The PDK used here is ASAP7 with modified .lib files: the timing, capacitance and power values were changed, while the .lef, .gds and wire RC files are unchanged. All results below are for the modified .lib, and differ from what the original PDK gives.

File: src/rtl/mem_loader_if.sv
// Loader-side bundle: load command, source word stream, both BRAM write
// ports and the core hand-off / status lines.
interface mem_loader_if;
  logic        start;
  logic        abort;
  logic [8:0]  d_words;
  logic [8:0]  i_words;
  logic        ld_valid;
  logic [31:0] ld_data;
  logic        ld_ready;
  logic [9:0]  d_w_addr;
  logic [31:0] d_w_dat;
  logic        d_w_enb;
  logic [9:0]  i_w_addr;
  logic [31:0] i_w_dat;
  logic        i_w_enb;
  logic        d_bram_init_done;
  logic        pc_stall;
  logic        i_r_enb;
  logic        rd_enbl;
  logic        core_rst;
  logic        busy;
  logic        done;
  logic        error;

  // Loader side
  modport slave (
    input  start, abort, d_words, i_words, ld_valid, ld_data,
    output ld_ready,
    output d_w_addr, d_w_dat, d_w_enb,
    output i_w_addr, i_w_dat, i_w_enb,
    output d_bram_init_done, pc_stall, i_r_enb, rd_enbl, core_rst,
    output busy, done, error
  );

  // Controller / source side
  modport master (
    output start, abort, d_words, i_words, ld_valid, ld_data,
    input  ld_ready,
    input  d_w_addr, d_w_dat, d_w_enb,
    input  i_w_addr, i_w_dat, i_w_enb,
    input  d_bram_init_done, pc_stall, i_r_enb, rd_enbl, core_rst,
    input  busy, done, error
  );
endinterface

File: src/rtl/mem_loader.sv
// Boot loader: streams d_words data words then i_words instruction words
// into the two BRAMs, then releases the core (RUN). Each accepted beat
// produces exactly one registered write in the following cycle.
module mem_loader (
  input  logic          clk,
  input  logic          rst,
  mem_loader_if.slave   bus
);

  typedef enum logic [2:0] {
    IDLE,
    LOAD_D,
    LOAD_I,
    FLUSH,
    RUN,
    ERROR
  } state_t;

  state_t      state_q, state_d;

  logic [8:0]  d_len_q, i_len_q;
  logic [8:0]  d_idx_q, i_idx_q;

  logic        d_we_q, i_we_q;
  logic [9:0]  d_addr_q, i_addr_q;
  logic [31:0] d_dat_q, i_dat_q;

  logic        ready;
  logic        beat_d, beat_i;
  logic        d_last, i_last;
  logic        start_ok;
  logic        len_bad;

  // Handshake decode: ready comes straight from state; abort blocks any beat.
  always_comb begin
    ready    = (state_q == LOAD_D) || (state_q == LOAD_I);
    beat_d   = (state_q == LOAD_D) && bus.ld_valid && !bus.abort;
    beat_i   = (state_q == LOAD_I) && bus.ld_valid && !bus.abort;
    d_last   = (d_idx_q + 9'd1) == d_len_q;
    i_last   = (i_idx_q + 9'd1) == i_len_q;
    start_ok = (state_q == IDLE) && bus.start && !bus.abort;
    len_bad  = (bus.d_words > 9'd256) || (bus.i_words > 9'd256);
  end

  // Next-state logic; abort overrides everything else.
  always_comb begin
    state_d = state_q;
    if (bus.abort) begin
      state_d = IDLE;
    end else begin
      unique case (state_q)
        IDLE: begin
          if (bus.start) begin
            if (len_bad)                   state_d = ERROR;
            else if (bus.d_words != 9'd0)  state_d = LOAD_D;
            else if (bus.i_words != 9'd0)  state_d = LOAD_I;
            else                           state_d = FLUSH;
          end
        end
        LOAD_D: begin
          if (beat_d && d_last)
            state_d = (i_len_q != 9'd0) ? LOAD_I : FLUSH;
        end
        LOAD_I: begin
          if (beat_i && i_last)
            state_d = FLUSH;
        end
        FLUSH:   state_d = RUN;
        RUN:     state_d = RUN;
        ERROR:   state_d = ERROR;
        default: state_d = IDLE;
      endcase
    end
  end

  // State register.
  always_ff @(posedge clk) begin
    if (rst) state_q <= IDLE;
    else     state_q <= state_d;
  end

  // Session lengths, word indices and the registered write ports.
  always_ff @(posedge clk) begin
    if (rst) begin
      d_len_q  <= '0;
      i_len_q  <= '0;
      d_idx_q  <= '0;
      i_idx_q  <= '0;
      d_we_q   <= 1'b0;
      i_we_q   <= 1'b0;
      d_addr_q <= '0;
      i_addr_q <= '0;
      d_dat_q  <= '0;
      i_dat_q  <= '0;
    end else begin
      d_we_q <= beat_d;
      i_we_q <= beat_i;
      if (start_ok) begin
        d_len_q <= bus.d_words;
        i_len_q <= bus.i_words;
        d_idx_q <= '0;
        i_idx_q <= '0;
      end
      if (beat_d) begin
        d_addr_q <= {d_idx_q[7:0], 2'b00};
        d_dat_q  <= bus.ld_data;
        d_idx_q  <= d_idx_q + 9'd1;
      end
      if (beat_i) begin
        i_addr_q <= {i_idx_q[7:0], 2'b00};
        i_dat_q  <= bus.ld_data;
        i_idx_q  <= i_idx_q + 9'd1;
      end
    end
  end

  // Output decode: the core is held in reset until RUN.
  always_comb begin
    bus.ld_ready         = ready;
    bus.d_w_enb          = d_we_q;
    bus.d_w_addr         = d_addr_q;
    bus.d_w_dat          = d_dat_q;
    bus.i_w_enb          = i_we_q;
    bus.i_w_addr         = i_addr_q;
    bus.i_w_dat          = i_dat_q;
    bus.pc_stall         = (state_q != RUN);
    bus.core_rst         = (state_q != RUN);
    bus.i_r_enb          = (state_q == RUN);
    bus.rd_enbl          = (state_q == RUN);
    bus.d_bram_init_done = (state_q == RUN);
    bus.done             = (state_q == RUN);
    bus.busy             = (state_q == LOAD_D) || (state_q == LOAD_I) || (state_q == FLUSH);
    bus.error            = (state_q == ERROR);
  end

endmodule

File: src/flat_wrapper.sv
// flat-port wrapper written by rule: the top's interface ports become plain ports
module mem_loader_flat 
  (clk, rst, bus_start, bus_abort, bus_d_words, bus_i_words, bus_ld_valid, bus_ld_data, bus_ld_ready, bus_d_w_addr, bus_d_w_dat, bus_d_w_enb, bus_i_w_addr, bus_i_w_dat, bus_i_w_enb, bus_d_bram_init_done, bus_pc_stall, bus_i_r_enb, bus_rd_enbl, bus_core_rst, bus_busy, bus_done, bus_error);
  mem_loader_if bus_i ();
  input  logic clk;
  input  logic rst;
  input wire logic [$bits(bus_i.start)-1:0] bus_start;
  input wire logic [$bits(bus_i.abort)-1:0] bus_abort;
  input wire logic [$bits(bus_i.d_words)-1:0] bus_d_words;
  input wire logic [$bits(bus_i.i_words)-1:0] bus_i_words;
  input wire logic [$bits(bus_i.ld_valid)-1:0] bus_ld_valid;
  input wire logic [$bits(bus_i.ld_data)-1:0] bus_ld_data;
  output wire logic [$bits(bus_i.ld_ready)-1:0] bus_ld_ready;
  output wire logic [$bits(bus_i.d_w_addr)-1:0] bus_d_w_addr;
  output wire logic [$bits(bus_i.d_w_dat)-1:0] bus_d_w_dat;
  output wire logic [$bits(bus_i.d_w_enb)-1:0] bus_d_w_enb;
  output wire logic [$bits(bus_i.i_w_addr)-1:0] bus_i_w_addr;
  output wire logic [$bits(bus_i.i_w_dat)-1:0] bus_i_w_dat;
  output wire logic [$bits(bus_i.i_w_enb)-1:0] bus_i_w_enb;
  output wire logic [$bits(bus_i.d_bram_init_done)-1:0] bus_d_bram_init_done;
  output wire logic [$bits(bus_i.pc_stall)-1:0] bus_pc_stall;
  output wire logic [$bits(bus_i.i_r_enb)-1:0] bus_i_r_enb;
  output wire logic [$bits(bus_i.rd_enbl)-1:0] bus_rd_enbl;
  output wire logic [$bits(bus_i.core_rst)-1:0] bus_core_rst;
  output wire logic [$bits(bus_i.busy)-1:0] bus_busy;
  output wire logic [$bits(bus_i.done)-1:0] bus_done;
  output wire logic [$bits(bus_i.error)-1:0] bus_error;
  assign bus_i.start = bus_start;
  assign bus_i.abort = bus_abort;
  assign bus_i.d_words = bus_d_words;
  assign bus_i.i_words = bus_i_words;
  assign bus_i.ld_valid = bus_ld_valid;
  assign bus_i.ld_data = bus_ld_data;
  assign bus_ld_ready = bus_i.ld_ready;
  assign bus_d_w_addr = bus_i.d_w_addr;
  assign bus_d_w_dat = bus_i.d_w_dat;
  assign bus_d_w_enb = bus_i.d_w_enb;
  assign bus_i_w_addr = bus_i.i_w_addr;
  assign bus_i_w_dat = bus_i.i_w_dat;
  assign bus_i_w_enb = bus_i.i_w_enb;
  assign bus_d_bram_init_done = bus_i.d_bram_init_done;
  assign bus_pc_stall = bus_i.pc_stall;
  assign bus_i_r_enb = bus_i.i_r_enb;
  assign bus_rd_enbl = bus_i.rd_enbl;
  assign bus_core_rst = bus_i.core_rst;
  assign bus_busy = bus_i.busy;
  assign bus_done = bus_i.done;
  assign bus_error = bus_i.error;
  mem_loader u_core (.clk(clk), .rst(rst), .bus(bus_i));
endmodule
File: config.mk
export PLATFORM = asap7
export DESIGN_NAME = mem_loader_flat
export DESIGN_NICKNAME = d
export VERILOG_FILES = /design/src/rtl/mem_loader_if.sv /design/src/rtl/mem_loader.sv /design/src/flat_wrapper.sv
export SDC_FILE = /design/constraint.sdc
export NUM_CORES = 1
export LEC_CHECK = 0
export BC_NLDM_LIB_FILES = /design/modified/asap7sc7p5t_AO_RVT_FF_nldm_211120.lib /design/modified/asap7sc7p5t_INVBUF_RVT_FF_nldm_220122.lib /design/modified/asap7sc7p5t_OA_RVT_FF_nldm_211120.lib /design/modified/asap7sc7p5t_SIMPLE_RVT_FF_nldm_211120.lib /design/modified/asap7sc7p5t_SEQ_RVT_FF_nldm_220123.lib
export BUFFER_PORTS_ARGS = -buffer_cell BUFx4_ASAP7_75t_R
export CAP_MARGIN = 20
export CORE_MARGIN = 2.5
export CORE_UTILIZATION = 45
export CORNER = BC
export DETAILED_ROUTE_END_ITERATION = 10
export PLACE_DENSITY = 0.72
export SLEW_MARGIN = 20
export SYNTH_ARGS = -nofsm -noshare
export SYNTH_HDL_FRONTEND = slang
export SYNTH_SLANG_ARGS = --single-unit
File: constraint.sdc
# times in ps, capacitances in fF
create_clock -name clk -period 550 [get_ports clk]
set_clock_uncertainty 15 [all_clocks]
set_input_delay 27.5 -clock clk [delete_from_list [all_inputs] [get_ports clk]]
set_output_delay 27.5 -clock clk [all_outputs]
set_load 1 [all_outputs]
File: asap7_excerpts/config.mk
# Some lines of asap7/config.mk
# The design's config.mk overrides what is set with ?=.
export DONT_USE_CELLS          = *x1p*_ASAP7* *xp*_ASAP7*
export DONT_USE_CELLS          += SDF* ICG*
export PLACE_DENSITY ?= 0.60
export MIN_ROUTING_LAYER       ?= M2
export MIN_CLK_ROUTING_LAYER   ?= M4
export MAX_ROUTING_LAYER       ?= M7
File: asap7_excerpts/tech.lef
# Some lines of asap7/lef/asap7_tech_1x_201209.lef
LAYER M1
  TYPE ROUTING ;
  DIRECTION VERTICAL ;
  PITCH 0.036 ;
  WIDTH 0.018 ;
END M1
LAYER M2
  TYPE ROUTING ;
  DIRECTION HORIZONTAL ;
  WIDTH 0.018 ;
  PITCH 0.045 0.036 ;
END M2
LAYER M3
  TYPE ROUTING ;
  DIRECTION VERTICAL ;
  PITCH 0.036 ;
  WIDTH 0.018 ;
END M3
LAYER M4
  TYPE ROUTING ;
  DIRECTION HORIZONTAL ;
  PITCH 0.048 ;
  WIDTH 0.024 ;
END M4
LAYER M5
  TYPE ROUTING ;
  DIRECTION VERTICAL ;
  PITCH 0.048 ;
  WIDTH 0.024 ;
END M5
LAYER M6
  TYPE ROUTING ;
  DIRECTION HORIZONTAL ;
  PITCH 0.064 ;
  WIDTH 0.032 ;
END M6
LAYER M7
  TYPE ROUTING ;
  DIRECTION VERTICAL ;
  PITCH 0.064 ;
  WIDTH 0.032 ;
  TYPE ROUTING ;
  DIRECTION VERTICAL ;
END M7
# Some lines of asap7/lef/asap7sc7p5t_28_R_1x_220121a.lef
SITE asap7sc7p5t
  CLASS CORE ;
  SIZE 0.054 BY 0.270 ;
END asap7sc7p5t
File: asap7_excerpts/setRC.tcl
# Some lines of asap7/setRC.tcl
# Resistance in kohm and capacitance in fF, per um of wire. Final timing uses extracted values instead.
set_layer_rc -layer M2 -resistance 4.62311E-02 -capacitance 1.84542E-01
set_layer_rc -layer M3 -resistance 3.63251E-02 -capacitance 1.53955E-01
set_layer_rc -layer M4 -resistance 2.03083E-02 -capacitance 1.89434E-01
set_layer_rc -layer M5 -resistance 1.93005E-02 -capacitance 1.71593E-01
set_layer_rc -layer M6 -resistance 1.18619E-02 -capacitance 1.76146E-01
set_layer_rc -layer M7 -resistance 1.25311E-02 -capacitance 1.47030E-01
set_wire_rc -signal -resistance 3.23151E-02 -capacitance 1.73323E-01
set_wire_rc -clock -resistance 5.13971E-02 -capacitance 1.44549E-01
File: asap7_excerpts/modified/cells.lib
/* modified .lib: these are not the original PDK's values */
/* Excerpt of the modified library that the flow read. It holds, for a selection of cell families,
   the type with the most instances after synthesis (run 1). Some cells of the worst setup path
   after synthesis (run 1) are included. Some of that path's arcs have their delay table, with only
   the index points near the path's slews and loads. Of an arc's conditions, only those that set its
   delay on the path are kept. Further tables are examples, with their first few index points only.
   All files have the units and conditions of the first. Everything else is left out. */
/* /design/modified/asap7sc7p5t_AO_RVT_FF_nldm_211120.lib (modified) */
library (asap7sc7p5t_AO_RVT_FF_nldm_211120) {
  delay_model : table_lookup;
  capacitive_load_unit (1,ff);
  leakage_power_unit : "1pW";
  time_unit : "1ps";
  voltage_unit : "1V";
  nom_voltage : 0.77;
  lu_table_template (delay_template_7x7_x1) {
    variable_1 : input_net_transition;
    variable_2 : total_output_net_capacitance;
  }
  cell (AO21x1_ASAP7_75t_R) {
    area : 0.08748;
    leakage_power () {
      value : 50.0292;
    }
    pin (Y) {
      direction : output;
      function : "(A1 * A2) + (B)";
      timing () {
        related_pin : "A2";
        timing_sense : positive_unate;
        timing_type : combinational;
        cell_rise (delay_template_7x7_x1) {
          index_1 ("10, 20, 40");
          index_2 ("0.72, 1.44");
          values ( \
            "11.707, 13.6343", \
            "13.5518, 15.5262", \
            "15.8463, 17.8094" \
          );
        }
      }
    }
    pin (A1) {
      direction : input;
      capacitance : 0.496006;
      rise_capacitance : 0.496006;
      fall_capacitance : 0.489278;
    }
    pin (A2) {
      direction : input;
      capacitance : 0.507338;
      rise_capacitance : 0.507338;
      fall_capacitance : 0.507201;
    }
    pin (B) {
      direction : input;
      capacitance : 0.50757;
      rise_capacitance : 0.501454;
      fall_capacitance : 0.50757;
    }
  }
}
/* /design/modified/asap7sc7p5t_INVBUF_RVT_FF_nldm_220122.lib (modified) */
library (asap7sc7p5t_INVBUF_RVT_FF_nldm_211120) {
  lu_table_template (delay_template_7x7_x1) {
    variable_1 : input_net_transition;
    variable_2 : total_output_net_capacitance;
  }
  cell (BUFx2_ASAP7_75t_R) {
    area : 0.0729;
    leakage_power () {
      value : 44.3591;
    }
    pin (Y) {
      direction : output;
      function : "A";
    }
    pin (A) {
      direction : input;
      capacitance : 0.484715;
      rise_capacitance : 0.484715;
      fall_capacitance : 0.484433;
    }
  }
  cell (BUFx6f_ASAP7_75t_R) {
    area : 0.1458;
    pin (Y) {
      direction : output;
      function : "A";
      timing () {
        related_pin : "A";
        timing_sense : positive_unate;
        timing_type : combinational;
        cell_fall (delay_template_7x7_x1) {
          index_1 ("5, 10, 20");
          index_2 ("2.88, 5.76, 11.52");
          values ( \
            "16.91, 19.2748, 23.2489", \
            "19.3794, 21.7269, 25.7303", \
            "23.8389, 26.2228, 30.1528" \
          );
        }
      }
    }
    pin (A) {
      direction : input;
      capacitance : 1.11985;
      rise_capacitance : 1.11985;
      fall_capacitance : 1.11688;
    }
  }
  cell (INVx1_ASAP7_75t_R) {
    area : 0.04374;
    leakage_power () {
      value : 13.0465;
    }
    pin (Y) {
      direction : output;
      function : "!A";
      timing () {
        related_pin : "A";
        timing_sense : negative_unate;
        timing_type : combinational;
        cell_rise (delay_template_7x7_x1) {
          index_1 ("5, 10, 20");
          index_2 ("0.72, 1.44");
          values ( \
            "5.25102, 7.24765", \
            "6.74533, 8.94786", \
            "8.86007, 11.7857" \
          );
        }
      }
    }
    pin (A) {
      direction : input;
      capacitance : 0.758925;
      rise_capacitance : 0.758883;
      fall_capacitance : 0.758925;
    }
  }
}
/* /design/modified/asap7sc7p5t_OA_RVT_FF_nldm_211120.lib (modified) */
library (asap7sc7p5t_OA_RVT_FF_nldm_211120) {
  lu_table_template (delay_template_7x7_x1) {
    variable_1 : input_net_transition;
    variable_2 : total_output_net_capacitance;
  }
  power_lut_template (power_template_7x7_x1) {
    variable_1 : input_transition_time;
    variable_2 : total_output_net_capacitance;
  }
  cell (OA211x2_ASAP7_75t_R) {
    area : 0.11664;
    leakage_power () {
      value : 61.5272;
    }
    pin (Y) {
      direction : output;
      function : "(A1 * B * C) + (A2 * B * C)";
      timing () {
        related_pin : "B";
        timing_sense : positive_unate;
        timing_type : combinational;
        when : "(A1 * !A2 * C)";
        cell_rise (delay_template_7x7_x1) {
          index_1 ("5, 10");
          index_2 ("1.44, 2.88, 5.76");
          values ( \
            "29.3784, 33.6027, 40.6245", \
            "30.8769, 35.0999, 42.1248" \
          );
        }
      }
      internal_power () {
        related_pin : "C";
        when : "(!A1 * A2 * B)";
        rise_power (power_template_7x7_x1) {
          index_1 ("5, 10");
          index_2 ("1.44, 2.88, 5.76");
          values ( \
            "0.253965, 0.260604, 0.270822", \
            "0.251609, 0.258024, 0.268331" \
          );
        }
      }
    }
    pin (A1) {
      direction : input;
      capacitance : 0.573636;
      rise_capacitance : 0.568837;
      fall_capacitance : 0.573636;
    }
    pin (A2) {
      direction : input;
      capacitance : 0.604644;
      rise_capacitance : 0.604271;
      fall_capacitance : 0.604644;
    }
    pin (B) {
      direction : input;
      capacitance : 0.463238;
      rise_capacitance : 0.463238;
      fall_capacitance : 0.456108;
    }
    pin (C) {
      direction : input;
      capacitance : 0.474097;
      rise_capacitance : 0.474097;
      fall_capacitance : 0.465491;
    }
  }
}
/* /design/modified/asap7sc7p5t_SIMPLE_RVT_FF_nldm_211120.lib (modified) */
library (asap7sc7p5t_SIMPLE_RVT_FF_nldm_250407) {
  lu_table_template (delay_template_7x7) {
    variable_1 : input_net_transition;
    variable_2 : total_output_net_capacitance;
  }
  power_lut_template (power_template_7x7) {
    variable_1 : input_transition_time;
    variable_2 : total_output_net_capacitance;
  }
  cell (AND3x1_ASAP7_75t_R) {
    area : 0.08748;
    cell_leakage_power : 47.0721;
    leakage_power () {
      value : 47.0721;
    }
    pin (Y) {
      direction : output;
      function : "(A * B * C)";
    }
    pin (A) {
      direction : input;
      capacitance : 0.692521;
      rise_capacitance : 0.691567;
      fall_capacitance : 0.692521;
    }
    pin (B) {
      direction : input;
      capacitance : 0.649194;
      rise_capacitance : 0.649194;
      fall_capacitance : 0.637353;
    }
    pin (C) {
      direction : input;
      capacitance : 0.684142;
      rise_capacitance : 0.684142;
      fall_capacitance : 0.671487;
    }
  }
  cell (AND5x1_ASAP7_75t_R) {
    area : 0.11664;
    pin (Y) {
      direction : output;
      function : "(A * B * C * D * E)";
      timing () {
        related_pin : "D";
        timing_sense : positive_unate;
        timing_type : combinational;
        cell_rise (delay_template_7x7) {
          index_1 ("5, 10, 20, 40");
          index_2 ("5.76, 11.52, 23.04");
          values ( \
            "56.2232, 77.0752, 116.988", \
            "57.2243, 78.0967, 118.03", \
            "58.9588, 79.8045, 119.741", \
            "61.7351, 82.6516, 122.594" \
          );
        }
      }
    }
    pin (A) {
      direction : input;
      capacitance : 0.599728;
      rise_capacitance : 0.597749;
      fall_capacitance : 0.599728;
    }
    pin (B) {
      direction : input;
      capacitance : 0.552301;
      rise_capacitance : 0.552301;
      fall_capacitance : 0.541562;
    }
    pin (C) {
      direction : input;
      capacitance : 0.550804;
      rise_capacitance : 0.550804;
      fall_capacitance : 0.539108;
    }
    pin (D) {
      direction : input;
      capacitance : 0.550462;
      rise_capacitance : 0.550462;
      fall_capacitance : 0.538125;
    }
    pin (E) {
      direction : input;
      capacitance : 0.594029;
      rise_capacitance : 0.594029;
      fall_capacitance : 0.580771;
    }
  }
  cell (NAND2x1_ASAP7_75t_R) {
    area : 0.08748;
    cell_leakage_power : 26.2882;
    leakage_power () {
      value : 26.2882;
    }
    pin (Y) {
      direction : output;
      function : "(!A) + (!B)";
      timing () {
        related_pin : "A";
        timing_sense : negative_unate;
        timing_type : combinational;
        cell_rise (delay_template_7x7) {
          index_1 ("5, 10");
          index_2 ("0.72, 1.44");
          values ( \
            "9.07328, 11.4159", \
            "10.991, 13.3476" \
          );
        }
      }
    }
    pin (A) {
      direction : input;
      capacitance : 1.17609;
      rise_capacitance : 1.17609;
      fall_capacitance : 1.13939;
    }
    pin (B) {
      direction : input;
      capacitance : 1.1778;
      rise_capacitance : 1.17604;
      fall_capacitance : 1.1778;
    }
  }
  cell (NOR2x1_ASAP7_75t_R) {
    area : 0.08748;
    cell_leakage_power : 24.7714;
    leakage_power () {
      value : 24.7714;
    }
    pin (Y) {
      direction : output;
      function : "(!A * !B)";
      timing () {
        related_pin : "A";
        timing_sense : negative_unate;
        timing_type : combinational;
        cell_rise (delay_template_7x7) {
          index_1 ("5, 10");
          index_2 ("0.72, 1.44, 2.88");
          values ( \
            "7.00172, 8.95111, 12.7639", \
            "8.25938, 10.271, 14.1028" \
          );
        }
      }
    }
    pin (A) {
      direction : input;
      capacitance : 0.871552;
      rise_capacitance : 0.8422;
      fall_capacitance : 0.871552;
    }
    pin (B) {
      direction : input;
      capacitance : 0.883352;
      rise_capacitance : 0.883352;
      fall_capacitance : 0.881784;
    }
  }
  cell (OR2x2_ASAP7_75t_R) {
    area : 0.08748;
    cell_leakage_power : 44.8556;
    leakage_power () {
      value : 44.8556;
    }
    pin (Y) {
      direction : output;
      function : "(A) + (B)";
      internal_power () {
        related_pin : "B";
        rise_power (power_template_7x7) {
          index_1 ("5, 10");
          index_2 ("1.44, 2.88, 5.76");
          values ( \
            "0.43488, 0.456231, 0.47575", \
            "0.422378, 0.442641, 0.463452" \
          );
        }
      }
    }
    pin (A) {
      direction : input;
      capacitance : 0.510966;
      rise_capacitance : 0.499745;
      fall_capacitance : 0.510966;
    }
    pin (B) {
      direction : input;
      capacitance : 0.509117;
      rise_capacitance : 0.509117;
      fall_capacitance : 0.508609;
    }
  }
  cell (OR5x1_ASAP7_75t_R) {
    area : 0.11664;
    pin (Y) {
      direction : output;
      function : "(A) + (B) + (C) + (D) + (E)";
      timing () {
        related_pin : "E";
        timing_sense : positive_unate;
        timing_type : combinational;
        cell_fall (delay_template_7x7) {
          index_1 ("10, 20");
          index_2 ("1.44, 2.88, 5.76, 11.52");
          values ( \
            "31.2498, 35.7928, 43.2679, 56.2325", \
            "32.5318, 37.0685, 44.5325, 57.4976" \
          );
        }
      }
    }
    pin (A) {
      direction : input;
      capacitance : 0.504933;
      rise_capacitance : 0.504933;
      fall_capacitance : 0.503238;
    }
    pin (B) {
      direction : input;
      capacitance : 0.465005;
      rise_capacitance : 0.454865;
      fall_capacitance : 0.465005;
    }
    pin (C) {
      direction : input;
      capacitance : 0.463222;
      rise_capacitance : 0.452589;
      fall_capacitance : 0.463222;
    }
    pin (D) {
      direction : input;
      capacitance : 0.463583;
      rise_capacitance : 0.452124;
      fall_capacitance : 0.463583;
    }
    pin (E) {
      direction : input;
      capacitance : 0.499868;
      rise_capacitance : 0.487679;
      fall_capacitance : 0.499868;
    }
  }
  cell (TIELOx1_ASAP7_75t_R) {
    area : 0.04374;
    cell_leakage_power : 0.930182;
    leakage_power () {
      value : 0.930182;
    }
    pin (L) {
      direction : output;
      function : "0";
    }
  }
  cell (XNOR2x1_ASAP7_75t_R) {
    area : 0.17496;
    pin (Y) {
      direction : output;
      function : "(A * B) + (!A * !B)";
      timing () {
        related_pin : "A";
        timing_sense : non_unate;
        timing_type : combinational;
        cell_rise (delay_template_7x7) {
          index_1 ("20, 40");
          index_2 ("0.72, 1.44");
          values ( \
            "16.8427, 20.3845", \
            "21.8727, 26.4403" \
          );
        }
      }
    }
    pin (A) {
      direction : input;
      capacitance : 1.54672;
      rise_capacitance : 1.50565;
      fall_capacitance : 1.54672;
    }
    pin (B) {
      direction : input;
      capacitance : 1.5633;
      rise_capacitance : 1.55015;
      fall_capacitance : 1.5633;
    }
  }
  cell (XNOR2x2_ASAP7_75t_R) {
    area : 0.16038;
    cell_leakage_power : 84.9008;
    leakage_power () {
      value : 84.9008;
    }
    pin (Y) {
      direction : output;
      function : "(A * B) + (!A * !B)";
    }
    pin (A) {
      direction : input;
      capacitance : 0.995661;
      rise_capacitance : 0.989764;
      fall_capacitance : 0.995661;
    }
    pin (B) {
      direction : input;
      capacitance : 0.933193;
      rise_capacitance : 0.933193;
      fall_capacitance : 0.84476;
    }
  }
}
/* /design/modified/asap7sc7p5t_SEQ_RVT_FF_nldm_220123.lib (modified) */
library (asap7sc7p5t_SEQ_RVT_FF_nldm_220123) {
  lu_table_template (delay_template_7x7) {
    variable_1 : input_net_transition;
    variable_2 : total_output_net_capacitance;
  }
  power_lut_template (passive_power_template_7x1) {
    variable_1 : input_transition_time;
  }
  cell (DFFHQNx1_ASAP7_75t_R) {
    area : 0.2916;
    leakage_power () {
      value : 61.7862;
    }
    pin (QN) {
      direction : output;
      function : "IQN";
      timing () {
        related_pin : "CLK";
        timing_sense : non_unate;
        timing_type : rising_edge;
        cell_fall (delay_template_7x7) {
          index_1 ("5, 10, 20");
          index_2 ("0.72, 1.44");
          values ( \
            "35.4431, 39.3679", \
            "37.1206, 41.0488", \
            "40.1071, 44.0364" \
          );
        }
      }
    }
    pin (CLK) {
      direction : input;
      capacitance : 0.52723;
      rise_capacitance : 0.522623;
      fall_capacitance : 0.52723;
      internal_power () {
        when : "(!D * !QN)";
        fall_power (passive_power_template_7x1) {
          index_1 ("5, 10");
          values ( \
            "0.751836, 0.745767" \
          );
        }
      }
    }
    pin (D) {
      direction : input;
      capacitance : 0.627563;
      rise_capacitance : 0.627563;
      fall_capacitance : 0.625449;
    }
    ff (IQN,IQNN) {
      clocked_on : "CLK";
      next_state : "!D";
    }
  }
}
The following results are with the modified .lib, not the original.
-- Use of the excerpt's cells after synthesis (run 1)
- cells by type (cell type ; number ; area of all instances (sq um)):
    DFFHQNx1 ; 121 ; 35.284
    INVx1 ; 108 ; 4.724
    OA211x2 ; 95 ; 11.081
    OR2x2 ; 70 ; 6.124
    BUFx2 ; 47 ; 3.426
    NAND2x1 ; 41 ; 3.587
    AO21x1 ; 22 ; 1.925
    XNOR2x2 ; 17 ; 2.726
    NOR2x1 ; 14 ; 1.225
    BUFx6f ; 12 ; 1.750
    AND3x1 ; 10 ; 0.875
    OR5x1 ; 4 ; 0.467
    XNOR2x1 ; 3 ; 0.525
    AND5x1 ; 2 ; 0.233
    TIELOx1 ; 1 ; 0.044
    types not in the excerpt (16) ; 104 ; 10.950
    all cells ; 671 ; 84.943

-- Cell delays on the worst setup path before layout (run 1)
OpenSTA, ideal clock, no wires.
- path type: register to register
- launch clock arrival: 0.0 ps
- arc by arc (cell type ; pins ; edges ; input slew (ps) ; fanout ; output load (fF) ; cell delay (ps) ; arrival at the output (ps)):
    DFFHQNx1 ; CLK -> QN ; rise -> fall ; 0.0 ; 1 ; 1.12 ; 35.9 ; 35.9
    BUFx6f ; A -> Y ; fall -> fall ; 16.9 ; 6 ; 5.24 ; 24.4 ; 60.3
    OR4x1 ; D -> Y ; fall -> fall ; 11.8 ; 1 ; 1.12 ; 24.7 ; 85.1
    BUFx6f ; A -> Y ; fall -> fall ; 10.6 ; 7 ; 5.27 ; 21.6 ; 106.6
    OR5x1 ; E -> Y ; fall -> fall ; 11.5 ; 3 ; 3.30 ; 37.1 ; 143.7
    XNOR2x1 ; A -> Y ; fall -> rise ; 21.7 ; 1 ; 0.55 ; 16.4 ; 160.1
    AND5x1 ; D -> Y ; rise -> rise ; 19.5 ; 1 ; 0.51 ; 39.9 ; 200.0
    AO21x1 ; A2 -> Y ; rise -> rise ; 14.6 ; 1 ; 0.46 ; 11.9 ; 211.9
    OA211x2 ; B -> Y ; rise -> rise ; 5.5 ; 1 ; 0.63 ; 27.2 ; 239.0
- arrival: 239.0 ps
- required time: 518.5 ps
- slack: 279.5 ps

The following results are with the modified .lib, not the original.
==> flow_metrics.py, run 1 <==
metrics = {
    "status": {
        "outcome": "finished clean",
    },
    "yosys": {
        "synthFlopType": "DFFHQNx1",
        "yosysMostFrequentCell": "DFFHQNx1",
        "synth_commonest_cells": "121 x DFFHQNx1, 108 x INVx1, 95 x OA211x2",
        "syn-cell-area_um2": 84.9,
        "syn_inst": 671,
        "synthArstFlopShare": 0,
        "synth_top_area_share": 0.415,
        "synth_warnings": 1,
        "synth_top_area_cell": "DFFHQNx1",
        "synth_area_leaders": "DFFHQNx1 42%, OA211x2 13%, OR2x2 7.2%",
        "synth.avg_cell_area_um2": 0.127,
        "ys_seq_elements": 121,
        "synth.distinct_cells": 31,
        "yosysSeqAreaShare": 0.415,
    },
    "clock_network": {
        "cts_made_buffers": 17,
        "clock-root-buffer": "BUFx4",
        "cts_tree": "done",
        "clkTransAtPathRegs_ps": 17,
        "clockBufferDepth": 2,
        "worstSkewPairLatency_ps": 89,
        "cts_sinks": 121,
        "cts_htree_levels": 4,
    },
    "global_routing": {
        "grt_pass1_wl_um": 3160,
        "grt_pass1_vias": 6132,
        "track_usage": 0.0701,
        "grt_overflow": 0,
        "grt_max_degree": 101,
    },
    "critical_path": {
        "r2r-end": "u_core.bus.d_w_addr[3]",
        "crit_required_ps": 609,
        "reg2reg_from": "u_core.state_q[0]",
        "path_buf_inv": 1,
        "critPathLaunch": "u_core.state_q[0]",
        "reg2regPathDepth": 5,
        "critPathMostFrequentCell": "OA21x2",
        "critPathLaunchType": "register",
        "cp_max_fo": 49,
        "cp_data_arrival_time_ps": 407,
        "slowest_stage": "AND3x2",
        "path_cells": "INVx1, AND3x1, AND3x2, OA21x2, OA21x2",
        "max_stage_delay_ps": 94,
        "path_class": "register to register",
        "crit_family": "simple AND/OR/NAND/NOR gates",
        "rrSetupSlack_ps": 201,
        "cp-end-kind": "register",
    },
    "place": {
        "dp_slack_ps": 207,
        "dpl.cell_count": 856,
        "port_buffers": 145,
        "gp_congestion": 0.522,
        "hpwl_um": 1470,
    },
    "sta": {
        "tns_ps": 0,
        "fin_crit_sh": 0.634,
        "timing.fmax_ghz": 2.87,
        "rsz0062_at_grt": "no",
        "finalSetupViolations": 0,
        "hold_viol_final": 0,
        "slew_viol_final": 0,
        "worst_slack_ps": 201,
        "tightest_slew_ps": 251,
        "maxSlewHeadroom": 0.216,
        "post-route-min-period_ps": 349,
    },
    "floorplanning": {
        "die_area_um2": 351,
        "start_util": 0.461,
        "std_cell_rows": 50,
        "pin_count": 150,
        "core_area_um2": 184,
        "die_w_um": 18.7,
        "die_height_um": 18.7,
    },
    "min_path": {
        "hp-class": "input pin to register",
        "hp-start": "bus_d_words[3]",
        "hold_depth": 4,
        "min_to": "u_core.d_len_q[3]",
    },
    "power": {
        "power_density_nw_per_um2": 7780,
        "peakVddDrop_mv": 2.11,
        "leakagePower_nw": 38.4,
    },
    "finish": {
        "antenna_cells": 0,
        "nNetsFinal": 954,
        "drive_gt1_frac": 0.571,
        "areaGrowthSynthToFinish_pct": 31.0,
        "instances_no_fill": 1010,
    },
    "routing": {
        "vias": 6678,
        "avgViaCountPerCell": 6.61,
        "drtPass1Iterations": 4,
        "drt-initial-drc-count": 161,
        "wire_per_inst_um": 2.09,
        "wirelength_um": 2110,
        "remaining_drc_errors": 0,
        "postRouteAntennaNets": 0,
    },
    "job": {
        "max-cap-violations": 0,
    },
}
-- cells by family after synthesis --
family	Yosys count	synth area share
AO/OA/AOI/OAI	160	0.209
XOR/XNOR	23	0.0439
buffers and inverters	175	0.125
flip-flops	121	0.415
other	1	0.000515
AND/OR/NAND/NOR	191	0.206
-- flip-flops by register name (all words and copies together), names as in the netlist --
signal,cells
u_core.bus.d_w_addr,8
u_core.bus.d_w_enb,1
u_core.bus.i_w_addr,8
u_core.bus.i_w_dat,32
u_core.d_idx_q,9
u_core.d_len_q,9
u_core.bus.i_w_enb,1
u_core.i_idx_q,9
u_core.bus.d_w_dat,32
u_core.i_len_q,9
u_core.state_q,3
-- how the worst max path moves through the flow --
stage / end / slack [ps] / cells past startpoint
after floorplan: u_core.state_q[0] / 279 / 8
after global placement: u_core.i_idx_q[5] / 172 / 6
after detailed placement: u_core.bus.d_w_addr[2] / 207 / 5
after CTS: u_core.bus.d_w_addr[3] / 205 / 5
after global routing: u_core.bus.d_w_addr[3] / 192 / 5
final: u_core.bus.d_w_addr[3] / 201 / 5
-- power by group --
group / switching, W / internal (W)
Combinational: 0.0000380 / 0.0000708
Clock: 0.000137 / 0.000258
Sequential: 0.00000694 / 0.000354
Total: 0.000182 / 0.000683
-- cell usage in the layout (no fill, tap or decap), types with 2 or more instances in the layout --
| cell | count |
|---|---|
| NAND3x1 | 2 |
| OA211x2 | 95 |
| BUFx10 | 16 |
| NOR2x1 | 14 |
| INVx4 | 2 |
| INVx2 | 4 |
| OR5x1 | 4 |
| AND4x1 | 4 |
| XNOR2x1 | 3 |
| OR3x1 | 17 |
| OAI21x1 | 6 |
| AND5x1 | 2 |
| OR2x2 | 70 |
| OR3x2 | 2 |
| BUFx3 | 2 |
| OR3x4 | 2 |
| OR4x1 | 15 |
| TIELOx1 | 4 |
| AOI21x1 | 15 |
| BUFx6f | 3 |
| AND3x1 | 9 |
| DFFHQNx1 | 121 |
| XOR2x2 | 3 |
| OA21x2 | 19 |
| BUFx4 | 148 |
| BUFx12f | 2 |
| NAND2x1 | 41 |
| XNOR2x2 | 17 |
| AO21x1 | 22 |
| BUFx2 | 124 |
| INVx1 | 107 |
| INVx3 | 3 |
| AND2x2 | 7 |
-- metal layers --
metal,wire (um),track usage,vias up
M1,-,-,2642
M2,826,0.158,3536
M4,260,0.0367,76
M3,947,0.128,424
M7,0,0,-
M5,79,0.0215,0
M6,0,0,0
-- worst reg2reg max path, stage delays in order (launching register included) --
cell	delay, ps
DFFHQNx1	57
INVx1	23
AND3x1	45
AND3x2	94
OA21x2	77
OA21x2	25
-- area by class of cell --
type | instances | area, um^2
Clock inverter | 8 | 0.569
Tap cell | 100 | 2.92
Inverter | 108 | 4.74
Timing Repair Buffer | 273 | 24.5
Clock buffer | 22 | 4.01
Sequential cell | 121 | 35.3
Multi-Input combinational cell | 374 | 39.0
Tie cell | 4 | 0.175
Fill cell | 905 | 73.2
-- what timing repair did --
item / 4_1_cts / 5_1_grt
setup buffers: 0 / 0
hold buffers: 102 / 22
resized for setup: 0 / 0
hold endpoints to repair: 102 / 29
endpoints found under the setup margin: 0 / 0
-- through the flow --
step	utilization	total power (W)	hold slack, ps	instance area (um^2)
final	0.603	0.000865	4.69	111
after global routing	0.603	0.000885	0.0324	111
after CTS	0.595	0.000863	0.122	110
after detailed placement	0.529	0.000460	29.2	97.6
after global placement	0.527	0.000459	29.2	97.1
after floorplan	-	0.000428	24.5	85.1
No activity file was read; power rests on OpenSTA's default activity.
==> inputs of run 2 (changes only) <==
Settings changed: PLACE_DENSITY 0.72 to 0.75.
Clock period 550 ps to 310 ps, I/O delays scaled along.
The following results are with the modified .lib, not the original.
==> flow_metrics.py, run 2 (synthesized netlist as in run 1, its figures left out) <==
metrics = {
    "sta": {
        "timing.fmax_ghz": 3.37,
        "finalSetupViolations": 0,
        "rsz0062_at_grt": "no",
        "tightest_slew_ps": 101,
        "tns_ps": 0,
        "fin_crit_sh": 0.958,
        "post-route-min-period_ps": 297,
        "maxSlewHeadroom": 0.684,
        "whs_ps": 5.21,
        "hold_viol_final": 0,
        "slew_viol_final": 0,
    },
    "global_routing": {
        "grt_overflow": 0,
        "grt_pass1_vias": 6475,
        "track_usage": 0.0729,
        "grt_pass1_wl_um": 3300,
        "grt_max_degree": 45,
    },
    "job": {
        "max-cap-violations": 0,
    },
    "finish": {
        "fin_util": 0.612,
        "nNetsFinal": 973,
        "areaGrowthSynthToFinish_pct": 32.9,
        "layout_commonest_cell": "BUFx4",
        "drive_gt1_frac": 0.581,
        "antenna_cells": 0,
        "final_cell_mix": "147 x BUFx4, 128 x BUFx2, 121 x DFFHQNx1, 107 x INVx1, 95 x OA211x2",
        "n_fill_cell": 962,
    },
    "clock_network": {
        "clock-root-buffer": "BUFx4",
        "cts_htree_levels": 4,
        "cts_tree": "done",
        "cts_sinks": 121,
        "cts_made_buffers": 17,
        "clkTransAtPathRegs_ps": 17,
        "clockBufferDepth": 2,
        "worstSkewPairLatency_ps": 87,
    },
    "min_path": {
        "hp-class": "input pin to register",
        "hold_depth": 5,
        "min_to": "u_core.d_idx_q[1]",
        "hp-start": "rst",
    },
    "critical_path": {
        "cp-end-kind": "primary output",
        "critPathLaunchType": "register",
        "reg2reg_from": "u_core.d_idx_q[1]",
        "reg2regPathDepth": 7,
        "cp_data_arrival_time_ps": 267,
        "crit_required_ps": 280,
        "cp_max_fo": 6,
        "path_class": "register to primary output",
        "r2r-end": "u_core.state_q[1]",
        "rrSetupSlack_ps": 27,
    },
    "floorplanning": {
        "std_cell_rows": 50,
        "start_util": 0.461,
        "pin_count": 150,
        "core_area_um2": 184,
        "die_w_um": 18.7,
        "die_height_um": 18.7,
        "die_area_um2": 351,
    },
    "routing": {
        "postRouteAntennaNets": 0,
        "vias": 6825,
        "drtPass1Iterations": 4,
        "remaining_drc_errors": 0,
        "avgViaCountPerCell": 6.62,
        "wirelength_um": 2140,
        "wire_per_inst_um": 2.07,
        "drt-initial-drc-count": 169,
    },
    "power": {
        "p_sw_frac": 0.222,
        "switchingPower_w": 0.000342,
        "clockPowerShare": 0.455,
        "peakVddDrop_mv": 4.21,
        "power_density_nw_per_um2": 13700,
        "leakagePower_nw": 39.2,
        "p_int_w": 0.00120,
        "seq_power_share": 0.415,
        "share_comb_of_total_power": 0.130,
    },
    "place": {
        "gp_congestion": 0.541,
        "hpwl_um": 1540,
        "port_buffers": 145,
    },
    "status": {
        "outcome": "finished clean",
    },
}
## run 2: area by class of cell
| class | instances | area [um^2] | area share |
|---|---|---|---|
| Multi-Input combinational cell | 374 | 39.0 | 0.346 |
| Timing Repair Buffer | 292 | 26.1 | 0.231 |
| Tie cell | 4 | 0.175 | 0.00155 |
| Sequential cell | 121 | 35.3 | 0.313 |
| Clock inverter | 12 | 0.889 | 0.00788 |
| Tap cell | 100 | 2.92 | 0.0258 |
| Inverter | 108 | 4.74 | 0.0420 |
| Clock buffer | 20 | 3.76 | 0.0333 |
## run 2: worst max-delay path by stage
stage	endpoint	cells past startpoint	from	slack, ps
after floorplan	u_core.state_q[0]	8	u_core.i_idx_q[3]	39
after global placement	u_core.state_q[0]	6	u_core.i_idx_q[1]	44
after detailed placement	u_core.i_idx_q[2]	6	u_core.state_q[2]	38
after CTS	bus_ld_ready	5	u_core.state_q[0]	13
after global routing	bus_ld_ready	5	u_core.state_q[0]	5
final	bus_ld_ready	5	u_core.state_q[0]	13
## run 2: power by group through the flow
stage / clock network [W] / logic, W / registers (W)
floorplan: 0 / 0.000101 / 0.000659
global placement: 0 / 0.000155 / 0.000662
detailed placement: 0 / 0.000157 / 0.000662
CTS: 0.000706 / 0.000200 / 0.000640
global route: 0.000727 / 0.000209 / 0.000640
finish: 0.000701 / 0.000201 / 0.000640
## run 2: worst max-delay path: stages (launching register included)
cell and delay [ps]:
DFFHQNx1 58, INVx1 23, AND3x1 32, BUFx3 27
OR2x2 15, BUFx4 24
## run 2: layer usage
layer | vias up | GRT usage | wire length, um
M1 | 2683 | - | -
M2 | 3641 | 0.162 | 850
M3 | 433 | 0.138 | 965
M4 | 68 | 0.0360 | 250
M5 | 0 | 0.0201 | 71
M6 | 0 | 0 | 0
M7 | - | 0 | 0
## run 2: timing repair
action                                 CTS  global route
setup buffers                            0             0
endpoints found under the hold margin  104             1
resized for setup                        0             0
hold buffers                           127             1
## run 2: through the flow
stage / instances / area [um^2] / total power [W] / setup WS, ps
floorplan: 674 / 85.1 / 0.000760 / 39.5
global route: 1031 / 113 / 0.00158 / 4.65
global placement: 871 / 98.9 / 0.000817 / 43.9
detailed placement: 871 / 98.9 / 0.000819 / 38.3
finish: 1031 / 113 / 0.00154 / 13.0
CTS: 1030 / 113 / 0.00155 / 12.6
